File: src/rtl/mc8051_intc_pkg.sv
// Shared types and constants for the mc8051 interrupt controller.
package mc8051_intc_pkg;

    typedef enum logic [1:0] {
        IDLE = 2'd0,
        REQ  = 2'd1,
        HOLD = 2'd2
    } state_e;

    localparam logic PRIO_LOW  = 1'b0;
    localparam logic PRIO_HIGH = 1'b1;

    localparam int unsigned SO_NUM_W = 8;
    localparam int unsigned IDX_W    = 5;

endpackage

File: src/rtl/mc8051_intc_prio_enc.sv
// Lowest-index find-first-set over NUM_SRC request bits.
module mc8051_intc_prio_enc
    import mc8051_intc_pkg::*;
#(
    parameter int unsigned NUM_SRC = 8
) (
    input  logic [NUM_SRC-1:0] req_i,
    output logic               valid_o,
    output logic [IDX_W-1:0]   idx_o
);

    always_comb begin
        logic found;
        found = 1'b0;
        idx_o = '0;
        for (int unsigned i = 0; i < NUM_SRC; i++) begin
            if (req_i[i] && !found) begin
                found = 1'b1;
                idx_o = IDX_W'(i);
            end
        end
        valid_o = found;
    end

endmodule

File: src/rtl/mc8051_intc.sv
// Two-level 8051-style interrupt controller driving the core's single
// req/ack/so_num/reti handshake, with per-source latching and nesting.
module mc8051_intc
    import mc8051_intc_pkg::*;
#(
    parameter int unsigned NUM_SRC = 8
) (
    input  logic                clk,
    input  logic                reset_n,
    input  logic [NUM_SRC-1:0]  i_src_req,
    input  logic [NUM_SRC-1:0]  i_src_en,
    input  logic [NUM_SRC-1:0]  i_src_prio,
    input  logic [NUM_SRC-1:0]  i_src_edge,
    input  logic                i_global_en,
    output logic                o_int_req_n,
    input  logic                i_int_ack_n,
    output logic [SO_NUM_W-1:0] o_int_so_num,
    input  logic                i_int_reti,
    output logic [NUM_SRC-1:0]  o_pending,
    output logic [1:0]          o_in_service
);

    state_e             state_q;
    logic               req_n_q;
    logic               prio_q;
    logic [IDX_W-1:0]   idx_q;
    logic [NUM_SRC-1:0] prev_q;
    logic [NUM_SRC-1:0] edge_pend_q, edge_pend_d;
    logic [1:0]         in_service_q, in_service_d;

    logic [NUM_SRC-1:0] pending, eligible, hi_vec, lo_vec, ack_clr;
    logic               hi_valid, lo_valid, win_prio, ack_take;
    logic [IDX_W-1:0]   hi_idx, lo_idx, win_idx;

    assign ack_take = (state_q == REQ) && !i_int_ack_n;

    // Edge sources read the latch, level sources pass straight through.
    assign pending = (i_src_edge & edge_pend_q) | (~i_src_edge & i_src_req);

    always_comb begin
        ack_clr = '0;
        for (int unsigned i = 0; i < NUM_SRC; i++) begin
            ack_clr[i] = ack_take && (idx_q == IDX_W'(i));
        end
        edge_pend_d = i_src_edge & ((i_src_req & ~prev_q) | (edge_pend_q & ~ack_clr));
    end

    always_comb begin
        eligible = pending & i_src_en & {NUM_SRC{i_global_en}};
        if (in_service_q[1]) begin
            eligible = '0;
        end
        hi_vec = eligible & i_src_prio;
        lo_vec = in_service_q[0] ? '0 : (eligible & ~i_src_prio);
    end

    mc8051_intc_prio_enc #(.NUM_SRC(NUM_SRC)) u_enc_hi (
        .req_i   (hi_vec),
        .valid_o (hi_valid),
        .idx_o   (hi_idx)
    );

    mc8051_intc_prio_enc #(.NUM_SRC(NUM_SRC)) u_enc_lo (
        .req_i   (lo_vec),
        .valid_o (lo_valid),
        .idx_o   (lo_idx)
    );

    assign win_idx  = hi_valid ? hi_idx : lo_idx;
    assign win_prio = hi_valid ? PRIO_HIGH : PRIO_LOW;

    // RETI clears the innermost level before a same-cycle ack sets its level.
    always_comb begin
        in_service_d = in_service_q;
        if (i_int_reti) begin
            if (in_service_q[1]) begin
                in_service_d[1] = 1'b0;
            end else begin
                in_service_d[0] = 1'b0;
            end
        end
        if (ack_take) begin
            in_service_d[prio_q] = 1'b1;
        end
    end

    always_ff @(posedge clk) begin
        if (!reset_n) begin
            state_q      <= IDLE;
            req_n_q      <= 1'b1;
            prio_q       <= PRIO_LOW;
            idx_q        <= '0;
            prev_q       <= '0;
            edge_pend_q  <= '0;
            in_service_q <= '0;
        end else begin
            prev_q       <= i_src_req;
            edge_pend_q  <= edge_pend_d;
            in_service_q <= in_service_d;
            case (state_q)
                IDLE: begin
                    if (hi_valid || lo_valid) begin
                        idx_q   <= win_idx;
                        prio_q  <= win_prio;
                        req_n_q <= 1'b0;
                        state_q <= REQ;
                    end
                end
                REQ: begin
                    if (!i_int_ack_n) begin
                        req_n_q <= 1'b1;
                        state_q <= HOLD;
                    end
                end
                HOLD: begin
                    state_q <= IDLE;
                end
                default: begin
                    state_q <= IDLE;
                end
            endcase
        end
    end

    assign o_int_req_n  = req_n_q;
    assign o_int_so_num = {{(SO_NUM_W - IDX_W){1'b0}}, idx_q};
    assign o_pending    = pending;
    assign o_in_service = in_service_q;

endmodule
File: config.mk
export PLATFORM = ihp-sg13g2
export DESIGN_NAME = mc8051_intc
export DESIGN_NICKNAME = d
export VERILOG_FILES = /design/src/rtl/mc8051_intc_pkg.sv /design/src/rtl/mc8051_intc_prio_enc.sv /design/src/rtl/mc8051_intc.sv
export SDC_FILE = /design/constraint.sdc
export NUM_CORES = 1
export LEC_CHECK = 0
export ABC_AREA = 0
export BUFFER_PORTS_ARGS = -buffer_cell sg13g2_buf_2
export CAP_MARGIN = 5
export CORE_MARGIN = 30
export CORE_UTILIZATION = 52
export DETAILED_ROUTE_END_ITERATION = 10
export PLACE_DENSITY = 0.82
export SETUP_SLACK_MARGIN = 0.1
export SLEW_MARGIN = 20
export SYNTH_ARGS = -nofsm -noshare
export SYNTH_HDL_FRONTEND = slang
export SYNTH_SLANG_ARGS = --single-unit
File: constraint.sdc
create_clock -name clk -period 1.8 [get_ports clk]
set_clock_uncertainty 0.05 [all_clocks]
set_input_delay 0 -clock clk [delete_from_list [all_inputs] [get_ports clk]]
set_output_delay 0 -clock clk [all_outputs]
set_load 0.05 [all_outputs]
Word level (Yosys, flattened, before mapping) --
Index checks and enable logic that the tools add are counted.
Word-level totals: output and inout port bits 19, input bits 37, word-level logic and storage cells 126, register bits after elaboration 27
Operators by class: eq/ne operators 10, bitwise gates (word level) 16, mux-type cells 45, magnitude comparators 2, reductions and logical operators 46
Operators by type and width (count):
- $and A8 B8 Y8 | 9
- $not A8 Y8 | 4
- $logic_and A1 B1 Y1 | 24
- $mux W3 | 8
- $mux W1 | 23
- $eq A5 B3 Y1 const B | 4
- $mux W2 | 8
- $mux W8 | 2
- $or A8 B8 Y8 | 2
- $logic_not A1 Y1 | 15
- $eq A5 B2 Y1 const B | 2
- $eq A5 B1 Y1 const B | 1
- $logic_not A5 Y1 | 1
- $mux W5 | 1
- $ne A2 B2 Y1 const B | 2
- $pmux W2 S2 | 1
- $reduce_and A2 Y1 | 2
- $reduce_and A3 Y1 | 1
- $eq A2 B1 Y1 const B | 1
- $logic_not A2 Y1 | 1
- $lt A1 B2 Y1 const B | 1
- $or A2 B2 Y2 | 1
- $pmux W1 S2 | 1
- $reduce_bool A2 Y1 | 1
- 3 further kinds | 3

Longest topological paths before layout --
Gate-level depths: netlist (run 1).
depth after elaboration 33, depth in mapped cells 8

Cells and area by module --
Synthesis (run 1) repeated with hierarchy kept, for this count alone.
Second synthesis, totals: cells, all modules 198, area, all modules 3006.3 µm²
Modules (own cells, without submodules):
- mc8051_intc | sequential area each 1322.7 µm², area each 2654.4 µm², cells each 160, instances 1
- mc8051_intc_prio_enc | sequential area each 0.0 µm², area each 176.0 µm², cells each 19, instances 2

Worst setup path after synthesis (run 1) --
No wires, ideal clock.
path type register to register, start point register in_service_q[1] (netlist: o_in_service[1]), end point register prio_q, setup time 120 ps, path buffers 1, data required time 1630 ps, slack 373 ps, cell stages (with the launch flop) 9, arrival time 1257 ps, cell sequence dfrbpq_1 nor2b_2 buf_8 nand4_1 a21oi_2 nor3_1 a21oi_2 mux2_1 nor2_2
On the way: longest elaborated chain between the ends 27, elaborated cells between the ends (all ways) 51
RTL lines:
- from (decl) | RTL line mc8051_intc.sv:29 | logic [1:0] in_service_q, in_service_d;
- from (signal assigned) | RTL line mc8051_intc.sv:99 | in_service_q <= in_service_d;
- $mux W8 * | RTL line mc8051_intc.sv:50 | if (in_service_q[1]) begin
- $and A8 B8 Y8 | RTL line mc8051_intc.sv:54 | lo_vec = in_service_q[0] ? '0 : (eligible & ~i_src_prio);
- $mux W8 | RTL line mc8051_intc.sv:54
- $mux W1 | RTL line mc8051_intc_prio_enc.sv:17 | if (req_i[i] && !found) begin
- $logic_not A1 Y1 | RTL line mc8051_intc_prio_enc.sv:17
- $logic_and A1 B1 Y1 | RTL line mc8051_intc_prio_enc.sv:17
- $mux W1 | RTL line mc8051_intc_prio_enc.sv:17
- $logic_not A1 Y1 | RTL line mc8051_intc_prio_enc.sv:17
- [11 not listed]
- $logic_not A1 Y1 | RTL line mc8051_intc_prio_enc.sv:17
- $logic_and A1 B1 Y1 | RTL line mc8051_intc_prio_enc.sv:17
- $mux W1 | RTL line mc8051_intc_prio_enc.sv:17
- $logic_not A1 Y1 | RTL line mc8051_intc_prio_enc.sv:17
- $logic_and A1 B1 Y1 | RTL line mc8051_intc_prio_enc.sv:17
- $mux W1 | RTL line mc8051_intc_prio_enc.sv:17
- $logic_or A1 B1 Y1 | RTL line mc8051_intc.sv:102 | if (hi_valid || lo_valid) begin
- $reduce_and A2 Y1 (no source line)
- to (signal assigned) | RTL line mc8051_intc.sv:104 | prio_q <= win_prio;
- to (decl) | RTL line mc8051_intc.sv:25 | logic prio_q;
Mark *: on every way between the ends. The rest lies on a longest branch, timed or not. A chain may end at the register's enable or synchronous reset.

Worst setup path after layout (run 1) --
Ends and elaborated chain as after synthesis.

==> summary.txt, run 1 <==
Outcome = complete, no violations
Dominant register cell in the synthesized netlist = sg13g2_dfrbpq_1
Post-Syn Area = 2760 sq um
Critical path start-end classification = reg2reg
Critical path required time = 1.83 ns
Clock period minus final worst setup slack = 1.54 ns
Die Outline Area = 17,600 sq um
Most common library cell in the layout ignoring fill and taps = sg13g2_buf_2
Post-Route WL = 6780 microns
Maximum number of pins on one net before global-route repair = 9
Commonest non-fill, non-tap cells in the layout = sg13g2_buf_2, sg13g2_dlygate4sd3_1, sg13g2_dfrbpq_1, sg13g2_tiehi, sg13g2_inv_1
Number of global-route vias before repair = 1,558
Initial standard-cell utilization of the core = 53.0%
Final Max Tran Viols = 0
Estimated wirelength of the detail-placed design = 5600 microns
# port buffers = 50
Total number of vias = 1,562
Synth-to-Final Area Change = 40.9%
Count of pins on the block boundary = 56
Path class of the lowest-slack min-delay path = in2reg
Post-CTS Setup Inserts = 0
Global placement routability congestion = 0.512
Number of distinct library cells after synthesis = 27
Clock latency reported for the late side of the worst-skew pair = 0.20 ns
Cell area power density = 341 nW/um^2
VDD IR-drop max = 2.50 mV
Fraction of the yosys area taken by sequential cells = 44.4%
Instance area at placement = 3370 sq um
Avg Inst Size Synth = 14.9 sq um
Number of detailed-routing iterations run before antenna repair = 4
Layout Nets = 330
RSZ-0062 raised after global routing = false
Post-layout total power = 1.32 mW
Detail-routed net length per standard cell = 23.1 microns
Wire length of the first global-routing pass = 10,400 microns
Row count = 19
Cell count after synthesis = 185
Number of CTS-inserted buffers = 5
CTS tree = built
Horizontal die dimension = 133 microns
Sinks on Clock Net = 25
Final-report hold violation count = 0
Post-Route Hold Slack = 0.0955 ns
Accumulated negative setup slack = 0 ns
Tap cell instance count = 0
Cell area after layout = 3880 sq um
Max-cap violations = 0
Total congestion overflow = 0
Highest net fanout along the worst path = 8
Average via count per standard cell = 5.31
Antenna viol nets, final = 0
H-tree Lvls = 2
Pins over their fanout limit = 0
Data arrival, critical path = 1.57 ns
Clock tree root driver cell = sg13g2_buf_4
Crit start category = register
Kind of capture point of the worst setup path = register
Core Footprint = 5210 sq um
Measured slew at the worst slew-check pin = 0.243 ns
Peak Freq = 649 MHz
Final setup violating endpoints = 0
Tot GR Track Use = 5.38%
Fraction of final layout cells with drive strength greater than 1 = 21.4%
Chip Height = 133 microns
CTS Buffer Depth = 2
Post-route DRC = 0
Standby leakage power = 108 nW
Diodes inserted = 0
Antenna violations before repair = 0
Clock transition at the registers of the reported paths = 0.05 ns
Number of DRC violations after detailed-routing iteration 0 = 77
Ys Warns = 1
Final-layout fill cell count = 246
Portion of the clock cycle consumed by the worst path in the final layout = 85.6%
Relative slew slack = 90.3%
Total of flip-flops plus latches after synthesis = 25
==> worst max-delay path, stage by stage (launching register included) <==
cell and delay [ns]:
sg13g2_dfrbpq_1 0.22, sg13g2_nor2b_2 0.16, sg13g2_buf_2 0.17, sg13g2_nand4_1 0.20
sg13g2_nand4_1 0.15, sg13g2_a21oi_2 0.07, sg13g2_a21oi_2 0.15, sg13g2_mux2_1 0.20
sg13g2_nor2_2 0.05
==> power by group <==
part | switching, mW | internal, mW | total, mW
Combinational | 0.155 | 0.128 | 0.283
Clock | 0.123 | 0.108 | 0.231
Sequential | 0.0178 | 0.791 | 0.809
==> cells by family (layout without fill, tap and decap cells) <==
family,Yosys count,after routing,share of synthesized area [%]
and+or+nand+nor,87,87,29.2
AOI/OAI and AO/OA,33,33,12.8
buffers and inverters,29,110,7.11
DFF,25,25,44.4
muxes,9,9,5.99
other,2,30,0.526
==> synth_stat cells, types with 2 or more instances <==
library cell | count | area, sq um
sg13g2_a21oi_2 | 4 | 58.1
sg13g2_nor2_1 | 4 | 29.0
sg13g2_nand3_1 | 6 | 54.4
sg13g2_or2_1 | 2 | 18.1
sg13g2_nor3_1 | 7 | 63.5
sg13g2_a221oi_1 | 3 | 43.5
sg13g2_buf_1 | 6 | 43.5
sg13g2_nand2b_1 | 16 | 145
sg13g2_inv_1 | 21 | 114
sg13g2_nand4_1 | 14 | 152
sg13g2_nand3b_1 | 3 | 38.1
sg13g2_nand2_1 | 13 | 94.3
sg13g2_and2_1 | 11 | 99.8
sg13g2_nor2b_1 | 6 | 54.4
sg13g2_dfrbpq_1 | 25 | 1220
sg13g2_nor4_1 | 3 | 32.7
sg13g2_o21ai_1 | 9 | 81.6
sg13g2_a22oi_1 | 8 | 86.8
sg13g2_mux2_1 | 8 | 145
sg13g2_a21oi_1 | 9 | 81.6
==> routing by layer <==
metal   global-route usage (%)  routed length, microns  share of wire [%]
Metal2                    15.7                    4120                 61
Metal3                    6.90                    2360                 35
Metal4                       0                     297                4.4
Metal5                       0                       0                  0
==> final cells by class <==
| cell class | instances | area, sq um | share of cell area (%) |
|---|---|---|---|
| clock buffers | 5 | 72.6 | 1.87 |
| clock inverters | 3 | 16.3 | 0.420 |
| inverters | 21 | 114 | 2.94 |
| multi-input cells | 129 | 1320 | 34.0 |
| flip-flops and latches | 25 | 1220 | 31.5 |
| tie cells | 30 | 218 | 5.60 |
| repair buffers | 81 | 916 | 23.6 |
==> state kept, by name, indices dropped and copies added, names as in the netlist <==
name and flops:
prio_q 1, prev_q 8, state_q 2, o_in_service 2, o_int_req_n 1, edge_pend_q 8
idx_q 3
==> path summary, 6_finish.rpt <==
path              slack [ns]                  startpoint                      end  cells past startpoint
hold reg to reg         0.24     state_q[1]$_SDFFE_PN0P_  state_q[0]$_SDFFE_PN0P_                      1
setup reg to reg        0.26  o_in_service[1]$_SDFF_PN0_      prio_q$_SDFFE_PN0P_                      8
hold / removal           0.1                 i_global_en    idx_q[2]$_SDFFE_PN0P_                      4
setup / recovery        0.26  o_in_service[1]$_SDFF_PN0_      prio_q$_SDFFE_PN0P_                      8
==> through the flow <==
stage                     util (%)  worst slack (ns)  instances
after floorplan                  -             0.373        213
after global placement        64.7             0.326        260
after detailed placement      64.7             0.251        260
after CTS                     74.6             0.234        294
after global routing          74.6             0.132        294
final                         74.6             0.259        294
==> timing repair <==
action                                 CTS  global route
gates resized for setup                  0             1
setup endpoints to repair                0             3
endpoints found under the hold margin   21             0
hold buffers                            26             0
Power figures use the tool's default switching activity.
==> run 2, diff against run 1 <==
Settings changed: CORE_UTILIZATION 52 to 53, MAX_ROUTING_LAYER set to Metal4, SYNTH_HIERARCHICAL set to 1.
==> run 2 against run 1 <==
Against the previous run:
- fmax grew 1.5%
- first-iteration DRC count shrank 19%
- register-to-register slack gained 0.02 ns
- clock power hardly changed
- synthesized cell count is 7.0% higher
- critical path depth increased by 2
- area after synthesis rose by 9.0%
- die area rose by 3.8%
- worst hold slack lost 0.030 ns
- global-route usage is 2.7 points higher
- core utilization grew 3.2 points
- cell count up 5.4%
- critical endpoint is now idx_q[1]$_SDFFE_PN0P_
==> summary.txt, run 2 <==
Outcome = complete, no violations
Antenna viol nets, final = 0
Avg Inst Size Synth = 15.2 sq um
Global placement routability congestion = 0.637
Average via count per standard cell = 5.41
Dominant cell by count in the synthesized netlist = sg13g2_dfrbpq_1
Die Outline Area = 18,300 sq um
Total number of vias = 1,676
Core Footprint = 5380 sq um
Estimated wirelength of the detail-placed design = 5710 microns
Post-placement cell count = 276
# port buffers = 52
Post-CTS Setup Inserts = 0
Max-cap violations = 0
Post-CTS Hold Fix Bufs = 28
Kind of capture point of the worst setup path = register
Maximum number of pins on one net before global-route repair = 9
Cell area after layout = 4180 sq um
Placement Setup Slack = 0.289 ns
Number of standard cells in the final layout excluding fillers = 310
Total length of routed Metal3 wires = 2970 microns
Dominant register cell in the synthesized netlist = sg13g2_dfrbpq_1
Number of DRC violations after detailed-routing iteration 0 = 62
Final Max Tran Viols = 0
Number of resized instances in the post-cts repair step = 0
Critical path required time = 1.83 ns
Number of global-route vias before repair = 1,717
CTS tree = built
Accumulated negative setup slack = 0 ns
Hold_sp = reset_n
H-tree Lvls = 2
Tot GR Track Use = 8.12%
Fraction of the yosys area taken by sequential cells = 44.0%
Top-area cell type share of the netlist area = 44.0%
Relative slew slack = 89.5%
Commonest cells in the synthesized netlist = sg13g2_dfrbpq_1, sg13g2_nand2_1, sg13g2_nor2_1, sg13g2_nor3_1, sg13g2_o21ai_1
Standby leakage power = 105 nW
VDD IR-drop max = 2.99 mV
Layout Nets = 348
Crit start category = register
Measured slew at the worst slew-check pin = 0.263 ns
Clock latency reported for the late side of the worst-skew pair = 0.20 ns
Critical path start-end classification = reg2reg
Metal4 layer wire length in the routed design = 273 microns
Synth-to-Final Area Change = 39.2%
Final-report hold violation count = 0
Total of flip-flops plus latches after synthesis = 27
Detail-routed net length per standard cell = 24.5 microns
Portion of the clock cycle consumed by the worst path in the final layout = 84.4%
Post-Route Hold Slack = 0.0659 ns
Commonest non-fill, non-tap cells in the layout = sg13g2_buf_2, sg13g2_dlygate4sd3_1, sg13g2_dfrbpq_1, sg13g2_tiehi, sg13g2_nand2_1
Clock period minus final worst setup slack = 1.52 ns
Antenna violations before repair = 0
Ys Warns = 5
Post-Syn Area = 3010 sq um
Cell area power density = 353 nW/um^2
Row count = 19
Highest net fanout along the worst path = 8
Count of pins on the block boundary = 56
Launch point of the critical path = o_in_service[1]$_SDFF_PN0_
Pins over their fanout limit = 0
Initial standard-cell utilization of the core = 55.9%
Cell count after synthesis = 198
Most common library cell in the layout ignoring fill and taps = sg13g2_buf_2
Path class of the lowest-slack min-delay path = in2reg
Number of detailed-routing iterations run before antenna repair = 4
RSZ-0062 raised after global routing = false
CTS Buffer Depth = 2
Post-route DRC = 0
Largest registers = edge_pend_q x8, prev_q x8, idx_q x5
Peak Freq = 658 MHz
Fraction of final layout cells with drive strength greater than 1 = 21.9%
Worst Setup Slack, final = 0.281 ns
Clock tree root driver cell = sg13g2_buf_4
Diodes inserted = 0
Sinks on Clock Net = 27
Data arrival, critical path = 1.55 ns
Launch point of the worst reg-to-reg path = o_in_service[1]$_SDFF_PN0_
Total congestion overflow = 0
Number of CTS-inserted buffers = 5
Metal2 Routed Length = 4350 microns
Wire length of the first global-routing pass = 11,600 microns
Instance area at placement = 3650 sq um
Biggest area contributors in the synthesized netlist = sg13g2_dfrbpq_1, sg13g2_mux2_1, sg13g2_nand2_1, sg13g2_nor3_1, sg13g2_o21ai_1
Top cell type by total area after synthesis = sg13g2_dfrbpq_1
Post-Route WL = 7600 microns
Horizontal die dimension = 135 microns
Final setup violating endpoints = 0
Number of distinct library cells after synthesis = 25
Chip Height = 135 microns
Tap cell instance count = 0
Clock transition at the registers of the reported paths = 0.05 ns
## run 2: cell types whose count changed after synthesis, sizes merged, moves of 8 or more
cell,before,now
inv,21,5
nand4,14,0
nor3,7,15
nor2,5,18
and4,0,8
nand2,13,23
nor2b,7,15
## run 2: path summary, 6_finish.rpt
kind                          endpoint  slack, ns  cells past startpoint
max              idx_q[1]$_SDFFE_PN0P_       0.28                     10
min          edge_pend_q[1]$_SDFF_PN0_       0.07                      4
max reg2reg      idx_q[1]$_SDFFE_PN0P_       0.28                     10
min reg2reg  edge_pend_q[1]$_SDFF_PN0_       0.28                      2
## run 2: cell type report
class                           count  area (sq um)
Fill cell                         239          1190
Timing Repair Buffer               87           982
Inverter                            5          27.2
Sequential cell                    27          1320
Tie cell                           34           247
Multi-Input combinational cell    151          1530
Clock inverter                      1          5.44
Clock buffer                        5          72.6
## run 2: through the flow
stage | power (mW) | utilization (%)
6_report | 1.48 | 77.8
5_1_grt | 1.53 | 77.8
4_1_cts | 1.47 | 77.8
3_3_place_gp | 1.21 | 67.8
2_1_floorplan | 1.12 | -
3_5_place_dp | 1.21 | 67.8
## run 2: layer usage
metal / global-route usage (%) / part of all wire [%]
Metal2: 16.0 / 57
Metal4: 0 / 3.6
Metal3: 8.28 / 39
Metal5: - / 0
## run 2: where the power goes
part           internal [mW]  switching, mW
clock network          0.105          0.127
logic                  0.157          0.196
registers              0.869         0.0221
## run 2: cell families after synthesis
family	count (synthesis)	synth area share, %
compound gates	29	8.99
simple gates	109	34.0
mux	13	7.85
buf+inv	16	4.22
other cells	4	0.966
flops	27	44.0
## run 2: critical path, cell delays in order (launching register included)
cell and delay [ns]:
sg13g2_dfrbpq_1 0.21, sg13g2_nor2b_2 0.07, sg13g2_buf_1 0.17, sg13g2_and4_1 0.25, sg13g2_nor2_2 0.06, sg13g2_nor2b_2 0.09, sg13g2_nand2_1 0.05, sg13g2_buf_1 0.16
sg13g2_mux2_1 0.19, sg13g2_nor2_1 0.06, sg13g2_nor3_1 0.04
==> run 3, diff against run 2 <==
Clock period 1.8 ns to 1.6 ns, I/O delays scaled along.
==> run 3 against run 2 <==
Against the previous run:
- sequential share of layout area down 1.0 points
- cell area up 3.6%
- sequential power up 12%
- combinational power up 18%
- via count up 3.2%
- core utilization up 2.8 points
- first-iteration DRC count up 45%
- critical endpoint is now idx_q[0]$_SDFFE_PN0P_
- critical path depth unchanged
- power up 15%
==> summary.txt, run 3 (same netlist as run 2, synthesis figures left out) <==
Instance area at placement = 3660 sq um
H-tree Lvls = 2
Destination of the worst hold path = o_in_service[1]$_SDFF_PN0_
Final Max Tran Viols = 0
Clock latency reported for the late side of the worst-skew pair = 0.20 ns
Portion of the clock cycle consumed by the worst path in the final layout = 92.2%
Commonest non-fill, non-tap cells in the layout = sg13g2_buf_2, sg13g2_dlygate4sd3_1, sg13g2_tiehi
Max-cap violations = 0
Hold Path Stages = 4
Cell area after layout = 4330 sq um
Wire length of the first global-routing pass = 11,800 microns
CTS tree = built
Multi-input gate area = 1580 sq um
Accumulated negative setup slack = 0 ns
Estimated wirelength of the detail-placed design = 5640 microns
Final-report hold violation count = 0
Maximum number of pins on one net before global-route repair = 9
Final core area utilization = 80.6%
Total number of vias = 1,730
Total congestion overflow = 0
Peak Freq = 678 MHz
Highest net fanout along the worst path = 5
Antenna violations before repair = 0
Data arrival, critical path = 1.50 ns
Measured slew at the worst slew-check pin = 0.275 ns
Launch point of the worst reg-to-reg path = o_in_service[1]$_SDFF_PN0_
Post-route DRC = 0
Count of pins on the block boundary = 56
VDD IR-drop max = 2.79 mV
Cell area power density = 392 nW/um^2
Row count = 19
Number of CTS-inserted buffers = 5
Fraction of final layout cells with drive strength greater than 1 = 26.7%
CTS Buffer Depth = 2
Synth-to-Final Area Change = 44.1%
Layout Nets = 354
Most common library cell in the layout ignoring fill and taps = sg13g2_buf_2
Initial standard-cell utilization of the core = 55.9%
Number of DRC violations after detailed-routing iteration 0 = 90
Tot GR Track Use = 8.22%
Pins over their fanout limit = 0
Post-Route WL = 7980 microns
Diodes inserted = 0
Sinks on Clock Net = 27
Die Outline Area = 18,300 sq um
Horizontal die dimension = 135 microns
Number of detailed-routing iterations run before antenna repair = 4
Clock transition at the registers of the reported paths = 0.05 ns
Outcome = complete, no violations
Number of global-route vias before repair = 1,757
Largest registers = edge_pend_q x8, prev_q x8, idx_q x5
RSZ-0062 raised after global routing = true
Final setup violating endpoints = 0
FF-to-FF path depth = 11
Tap cell instance count = 0
Hold_sp = i_int_reti
Path class of the lowest-slack min-delay path = in2reg
Crit start category = primary input
Antenna viol nets, final = 0
Critical path required time = 1.63 ns
# port buffers = 52
Worst Setup Slack, final = 0.125 ns
Clock tree root driver cell = sg13g2_buf_4
Global placement routability congestion = 0.644
Slack of the worst reg-to-reg path = 0.15 ns
Critical path start-end classification = in2reg
Placement Setup Slack = 0.132 ns
Clock period minus final worst setup slack = 1.47 ns
Final-layout fill cell count = 210
Chip Height = 135 microns
Sequential Area = 1320 sq um
Core Footprint = 5380 sq um
Kind of capture point of the worst setup path = register
Standby leakage power = 100 nW
Detail-routed net length per standard cell = 25.1 microns
Relative slew slack = 89.0%
Average via count per standard cell = 5.44
Critical register-to-register path endpoint = idx_q[1]$_SDFFE_PN0P_
[run 3: layer usage]
layer   track usage, %  up-vias  wire length (microns)
Metal5               -        -                      0
Metal3            8.38       66                   3110
Metal1               -      893                      -
Metal2            16.2      771                   4550
Metal4          0.0761        0                    320
[run 3: worst max-delay path by stage]
stage / from / to / cells past startpoint
floorplan: edge_pend_q[2]$_SDFF_PN0_ / idx_q[4]$_SDFFE_PN0P_ / 10
global placement: o_in_service[1]$_SDFF_PN0_ / idx_q[1]$_SDFFE_PN0P_ / 10
detailed placement: o_in_service[1]$_SDFF_PN0_ / idx_q[2]$_SDFFE_PN0P_ / 10
CTS: o_in_service[1]$_SDFF_PN0_ / idx_q[1]$_SDFFE_PN0P_ / 10
global route: o_in_service[1]$_SDFF_PN0_ / idx_q[2]$_SDFFE_PN0P_ / 11
finish: i_src_edge[4] / idx_q[0]$_SDFFE_PN0P_ / 10
[run 3: per-stage QoR]
step | cells | power (mW) | hold WS [ns]
3_3_place_gp | 277 | 1.36 | 0.107
5_1_grt | 318 | 1.75 | 0.0192
6_report | 318 | 1.70 | 0.0124
3_5_place_dp | 277 | 1.37 | 0.109
2_1_floorplan | 228 | 1.26 | 0.0294
4_1_cts | 314 | 1.68 | 0.0103
[run 3: what timing repair did]
action                                 CTS  global route
gates resized for setup                  0            10
hold buffers                            29             0
setup endpoints to repair                0             9
setup buffers                            0             4
endpoints found under the hold margin   18             0
[run 3: report_power, final]
| part | internal, mW | switching (mW) |
|---|---|---|
| combinational | 0.189 | 0.229 |
| clock | 0.132 | 0.148 |
| sequential | 0.977 | 0.0251 |
| total | 1.30 | 0.403 |
[run 3: worst max-delay path: stages]
cell	delay, ns
sg13g2_dlygate4sd3_1	0.35
sg13g2_buf_2	0.08
sg13g2_mux2_2	0.20
sg13g2_and4_1	0.14
sg13g2_nor4_2	0.18
sg13g2_nand2_2	0.11
sg13g2_o21ai_1	0.14
sg13g2_buf_2	0.13
sg13g2_nor2b_1	0.11
sg13g2_nor3_1	0.05
[run 3: area by class of cell]
class                      instances  share of cell area [%]
tie                               34                    5.70
sequential                        27                    30.6
inverter                           5                   0.628
clock buffer                       7                    2.01
clock inverter                     1                   0.126
timing repair buffer              93                    24.5
multi-input combinational        151                    36.5
